[src/rtl/apb_sample_store.sv]
// APB completer holding a sample RAM, a saturating write counter and a control register.
// Programmable wait states; illegal accesses answer with pslverr_o.
module apb_sample_store #(
    parameter int unsigned DEPTH       = 128,
    parameter int unsigned WAIT_STATES = 1,
    parameter logic [7:0]  THRESH_RST  = 8'd100
) (
    input  logic        pclk_i,
    input  logic        preset_i,
    input  logic        psel_i,
    input  logic        penable_i,
    input  logic [7:0]  paddr_i,
    input  logic        pwrite_i,
    input  logic [31:0] pwdata_i,
    output logic [31:0] prdata_o,
    output logic        pready_o,
    output logic        pslverr_o,
    output logic [15:0] count_o,
    output logic        irq_o
);

    localparam int unsigned AW = (DEPTH > 1) ? $clog2(DEPTH) : 1;
    localparam logic [3:0] WaitInit = 4'(WAIT_STATES);
    localparam logic [7:0] AddrCount = 8'hF8;
    localparam logic [7:0] AddrCtrl  = 8'hFC;

    typedef enum logic [0:0] {StIdle, StAccess} state_e;

    state_e      state_q, state_d;
    logic [3:0]  wait_q, wait_d;
    logic [7:0]  addr_q;
    logic        write_q;
    logic [31:0] wdata_q;
    logic [15:0] count_q, count_d;
    logic [7:0]  thresh_q, thresh_d;
    logic        irq_q;

    logic [31:0] ram [DEPTH];

    logic          setup;
    logic          is_ram, is_count, is_ctrl, err, wr_ok, ram_we;
    logic [AW-1:0] ram_idx;
    logic [31:0]   rd_word;

    assign setup   = (state_q == StIdle) && psel_i && !penable_i;
    assign ram_idx = addr_q[AW-1:0];

    always_comb begin
        state_d = state_q;
        wait_d  = wait_q;
        unique case (state_q)
            StIdle: begin
                if (psel_i && !penable_i) begin
                    state_d = StAccess;
                    wait_d  = WaitInit;
                end
            end
            StAccess: begin
                if (!psel_i) begin
                    state_d = StIdle;
                end else if (penable_i) begin
                    if (wait_q != 4'd0) begin
                        wait_d = wait_q - 4'd1;
                    end else begin
                        state_d = StIdle;
                    end
                end
            end
            default: state_d = StIdle;
        endcase
    end

    assign pready_o = (state_q == StAccess) && psel_i && penable_i && (wait_q == 4'd0);

    // Decode uses the address/direction captured at setup, not the live bus.
    always_comb begin
        is_ram   = 32'(addr_q) < DEPTH;
        is_count = addr_q == AddrCount;
        is_ctrl  = addr_q == AddrCtrl;
        err      = !(is_ram || is_ctrl || (is_count && !write_q));
        wr_ok    = pready_o && write_q && !err;
        ram_we   = wr_ok && is_ram && !preset_i;
    end

    always_comb begin
        rd_word = 32'h0;
        if (is_ram) begin
            rd_word = ram[ram_idx];
        end else if (is_count) begin
            rd_word = {16'h0, count_q};
        end else if (is_ctrl) begin
            rd_word = {24'h0, thresh_q};
        end
    end

    always_comb begin
        pslverr_o = pready_o && err;
        prdata_o  = 32'h0;
        if (pready_o && !write_q && !err) begin
            prdata_o = rd_word;
        end
    end

    always_comb begin
        count_d  = count_q;
        thresh_d = thresh_q;
        if (wr_ok && is_ram && (count_q != 16'hFFFF)) begin
            count_d = count_q + 16'd1;
        end
        if (wr_ok && is_ctrl) begin
            thresh_d = wdata_q[7:0];
            if (wdata_q[8]) begin
                count_d = 16'h0;
            end
        end
    end

    always_ff @(posedge pclk_i) begin
        if (preset_i) begin
            state_q  <= StIdle;
            wait_q   <= 4'd0;
            addr_q   <= 8'h0;
            write_q  <= 1'b0;
            wdata_q  <= 32'h0;
            count_q  <= 16'h0;
            thresh_q <= THRESH_RST;
            irq_q    <= 1'b0;
        end else begin
            state_q  <= state_d;
            wait_q   <= wait_d;
            count_q  <= count_d;
            thresh_q <= thresh_d;
            irq_q    <= (thresh_d != 8'h0) && (count_d >= {8'h0, thresh_d});
            if (setup) begin
                addr_q  <= paddr_i;
                write_q <= pwrite_i;
                wdata_q <= pwdata_i;
            end
        end
    end

    // Sample storage is deliberately not reset.
    always_ff @(posedge pclk_i) begin
        if (ram_we) begin
            ram[ram_idx] <= wdata_q;
        end
    end

    assign count_o = count_q;
    assign irq_o   = irq_q;

endmodule

[config.mk]
export PLATFORM = asap7
export DESIGN_NAME = apb_sample_store
export DESIGN_NICKNAME = d
export VERILOG_FILES = /design/src/rtl/apb_sample_store.sv
export SDC_FILE = /design/constraint.sdc
export NUM_CORES = 2
export LEC_CHECK = 0
export ABC_AREA = 0
export BUFFER_PORTS_ARGS = -buffer_cell BUFx2_ASAP7_75t_R
export CAP_MARGIN = 20
export CELL_PAD_IN_SITES_DETAIL_PLACEMENT = 1
export CELL_PAD_IN_SITES_GLOBAL_PLACEMENT = 1
export CORE_MARGIN = 1.2
export CORE_UTILIZATION = 45
export CORNER = TC
export CTS_CLUSTER_DIAMETER = 25
export DETAILED_ROUTE_END_ITERATION = 10
export PLACE_DENSITY_LB_ADDON = 0.1
export SLEW_MARGIN = 20
export SYNTH_ARGS = -nofsm -noshare
export SYNTH_HDL_FRONTEND = slang
export SYNTH_SLANG_ARGS = --single-unit
[constraint.sdc]
# times in ps, capacitances in fF
create_clock -name pclk_i -period 610 [get_ports pclk_i]
set_input_delay 30.5 -clock pclk_i [delete_from_list [all_inputs] [get_ports pclk_i]]
set_output_delay 30.5 -clock pclk_i [all_outputs]
set_load 5 [all_outputs]
======== Yosys cells after proc, flatten, opt, wreduce, memory -nomap -nowiden ========
Memory sizes are Yosys's and may differ from the RTL's. A register that Yosys moved wholly into a read port is not among the register bits.
Index checks and enable logic that the tools add are counted.
W data, S select, Z words.
word-level totals
  output and inout port bits .............. 51
  memories kept ........................... 1
  RAM bits ................................ 4,096
  latch bits .............................. 0
  word-level logic and storage cells ...... 70
  bits in read-only memories .............. 0
  register bits after elaboration ......... 71
  bits of input ports ..................... 45
memories
  memory  words  width  rd ports  clocked after Yosys merged registers in  write ports  line  source
  ram     128    32     1         1                                        1            38    logic [31:0] ram [DEPTH];
operators by class
  div/mod/pow operators ................... 0
  order comparisons ....................... 2
  $add $sub $neg .......................... 2
  multipliers ............................. 0
  reductions and logical operators ........ 27
  equality and inequality tests ........... 7
  shift operators ......................... 0
  bitwise operators ....................... 1
  multiplexer cells ....................... 22
operator list
  operator                 number
  $mux W16                 4
  $mux W32                 2
  $logic_and A1 B1 Y1      17
  $add A16 B1 Y16 const B  1
  $eq A8 B8 Y1 const B     2
  $ge A16 B8 Y1            1
  $mux W4                  4
  $mux W8                  2
  $ne A16 B16 Y1 const B   1
  $mux W7                  2
  $lt A8 B8 Y1 const B     1
  $pmux W4 S2              1
  $reduce_bool A8 Y1       1
  $mux W1                  6
  $logic_not A1 Y1         4
  $logic_not A4 Y1         1
  $ne A2 B1 Y1 const B     2
  $ne A2 B2 Y1 const B     2
  $reduce_and A4 Y1        1
  $reduce_bool A4 Y1       1
  $sub A4 B1 Y4 const B    1
  $logic_or A1 B1 Y1       2
  $pmux W1 S2              1
  $not A1 Y1               1

======== Logic depth before layout (Yosys ltp) ========
  depth in word-level cells ............... 12
  mapped depth ............................ 14
  depth with buffers taken out ............ 9

======== Worst setup path before layout ========
Ideal clock, no wire load.
  path type ............................... register -> output
  start point ............................. reg with a tool-made name
  end point ............................... out prdata_o[22]
  data arrival time ....................... 377.2 ps
  buffers on the path ..................... 5
  cell stages (with the launch flop) ...... 13
  slack ................................... 202.3 ps
  cells stage by stage .................... DFFHQNx1 BUFx6f BUFx12f BUFx6f BUFx3 BUFx3 OA211x2 OR3x1 AO21x1 OA211x2 OR3x1 OA211x2 OA21x2
RTL lines
  what              line  source
  end: declaration  15    output logic [31:0] prdata_o,

==> impl_metrics.tcl <==
set metrics [dict create \
    outcome "finished with violations" \
    violations "setup timing" \
    synth.top_cell.area_share_pct 41.3 \
    power.density_nw_per_um2 5630 \
    grt-ovfl-total 0 \
    synth-seq-cells 4174 \
    yosys_warnings 1 \
    yosysTopAreaCell "DFFHQNx1" \
    worstMarginPinSlew_ps 270 \
    antenna_cells 0 \
    cp_max_fo 43 \
    avgSynthCellArea_um2 0.132 \
    synth.area.top_cells "DFFHQNx1, AND2x2, AOI21x1, AO21x1, BUFx2" \
    place_congestion 0.587 \
    whs_ps 37.2 \
    post_dp_cell_area_um2 2910 \
    rr_worst_depth 9 \
    clk_pin_slew_ps 17 \
    dieArea_um2 6950 \
    dp_cells 22200 \
    cts_tree "done" \
    synth_cell_types 52 \
    min_period_ps 761 \
    dr_total_vias 210000 \
    drt-initial-drc-count 3431 \
    areaGrowthSynthToFinish_pct 5.05 \
    port-buffer-count 95 \
    finalNetCount 21900 \
    row_count 299 \
    worstPathArrival_ps 731 \
    die_x_um 83.4 \
    timing.fmax_mhz 1310 \
    firstDrtPassIters 6 \
    r2r-end "ram[74][22]" \
    grt_max_degree 83 \
    ys_seq_area_share_pct 41.3 \
    endpoint "prdata_o[19]" \
    path_class "flip-flop to output port" \
    start_kind "flip-flop" \
    fin_ws_ps -151 \
    slew-limit-headroom_pct 15.7 \
    synth_nets 22400 \
    postSynth.asyncResetShare_pct 0 \
    dp_hpwl_mm 59.2 \
    finalWirelength_mm 94.6 \
    die_y_um 83.4 \
    drc 0 \
    synth_flop_cell "DFFHQNx1" \
    cts-root-buf "BUFx16f" \
    max-vdd-ir-drop_v 0.00427 \
    r2r_slack_ps 44 \
    ant_nets 0 \
    fin_skew_ps 18.1 \
    start_util_pct 45.2 \
    cp_data_required_time_ps 580 \
    clk_latency_ps 147 \
    hold_viol 0 \
    grt_pass1_wl_mm 129 \
    rsz0062_at_grt "true" \
    p_leak_nw 3660 \
    final_cell_count_no_fill 23100 \
    reg2reg_from "state_q" \
    syn_inst 22400 \
    viasPerCell 9.11 \
    fin_area_um2 3100 \
    fin_crit_sh_pct 125 \
    power_w 0.0174 \
    drv.max_cap_violation_count 0 \
    clock_path_buffers 4 \
    cts_sinks 4174 \
    post_drt_wl_per_cell_um 4.10 \
    hold_path_class "primary input to flip-flop" \
    syn_area_um2 2950 \
    final_max_slew_viol_count 0 \
    synth_common_cells "AND2x2, DFFHQNx1, AOI21x1" \
    drive_above_1_share_pct 42.2 \
    fp.coreArea_um2 6530 \
    cts_buffers 235 \
    dp_slack_ps -14.7 \
    grt_pass1_vias 183000 \
    ioPinCount 96 \
    yosysMostFrequentCell "AND2x2" \
    finalSetupViolCount 32 \
    cp-end-kind "output port" \
    htreeDepth 4 \
    grt_usage_pct 15.5 \
]
## power by group
group / total (W) / leakage (nW) / internal (W) / switching, W
Combinational: 0.00167 / 2570 / 0.000642 / 0.00103
Clock: 0.00759 / 203 / 0.00454 / 0.00305
Sequential: 0.00818 / 891 / 0.00811 / 0.0000703
Total: 0.0174 / 3660 / 0.0133 / 0.00415
## final cells by class
cell class              count  area (µm²)
inverters                 516        23.1
flip-flops and latches   4174        1220
repair buffers           1491         168
fillers                 40400        3430
clock inverters            43        4.33
well taps                1049        30.6
multi-input cells       15400        1530
clock buffers             390         125
## worst max-delay path, cell delays in order (launching register included)
cell and delay, ps:
DFFHQNx3 77, BUFx12f 28, BUFx10 31, BUFx12f 48
OA211x2 65, OR3x1 31, AO21x1 25, OA211x2 45
AO21x1 34, OA211x2 51, OA21x2 39, BUFx3 26
## timing repair
item,in CTS,in global routing
setup buffers,29,62
endpoints found under the setup margin,32,32
hold endpoints to repair,76,0
hold buffers,347,0
cloned,13,23
gates resized for setup,209,167
pin swaps,18,61
## layer usage
metal	wire [µm]	vias up	share of wire, %	global-route usage (%)
M4	8620	870	9.1	3.38
M2	37100	125000	39	37.0
M7	31	-	0.033	0.0432
M1	-	73600	-	-
M6	14	4	0.015	0
M3	47100	10600	50	33.0
M5	1790	16	1.9	1.86
## through the flow
| stage | TNS (ps) | util, % |
|---|---|---|
| 2_1_floorplan | 0 | - |
| 3_3_place_gp | -44.4 | 44.6 |
| 3_5_place_dp | -39.6 | 44.6 |
| 4_1_cts | -4167 | 47.2 |
| 5_1_grt | -4282 | 47.5 |
| 6_report | -3875 | 47.5 |
## cells in the final DEF (no fill, tap or decap), types with 86 or more instances in the layout
master    Yosys  routed
BUFx2      1558     459
OR3x1       281     268
OAI21x1     106     106
AND3x1      182     166
NAND2x1    1113    1111
OA211x2     966     966
AO21x1     2350    2332
DFFHQNx1   4174    4135
AO221x1      94      94
BUFx4f       54      91
BUFx10        0      86
INVx1       514     508
OA21x2      589     589
AOI21x1    3804    3804
OAI22x1     137     137
AND2x2     5270    5261
OR2x2       332     332
BUFx3       501     561
BUFx24        0     234
BUFx6f      115     317
## worst min-delay path by stage
stage / startpoint / endpoint / slack, ps / depth (start not counted)
after floorplan: psel_i / state_q / 32 / 1
after global placement: ram[48][11] / ram[48][11] / 51 / 1
after detailed placement: ram[48][11] / ram[48][11] / 52 / 1
after CTS: paddr_i[6] / flip-flop / 0.2 / 8
after global routing: paddr_i[6] / flip-flop / 20 / 8
final: paddr_i[6] / flip-flop / 37 / 8
## state kept, by name, summed over array words and instances, names as in the netlist, named ones only
signal,cells
thresh_q,8
count_o,16
irq_o,1
wait_q,4
write_q,1
state_q,1
ram,4096
addr_q,8
wdata_q,32
## cell families after synthesis
logic type,count (synthesis),synth area share [%]
adders and majority gates,1,0.00445
AOI/OAI and AO/OA,8112,29.8
buffers and inverters,2752,6.94
xor gates and xnor gates,12,0.0667
DFF,4174,41.3
and+or+nand+nor,7309,21.9
No activity file was read; power rests on OpenSTA's default activity.
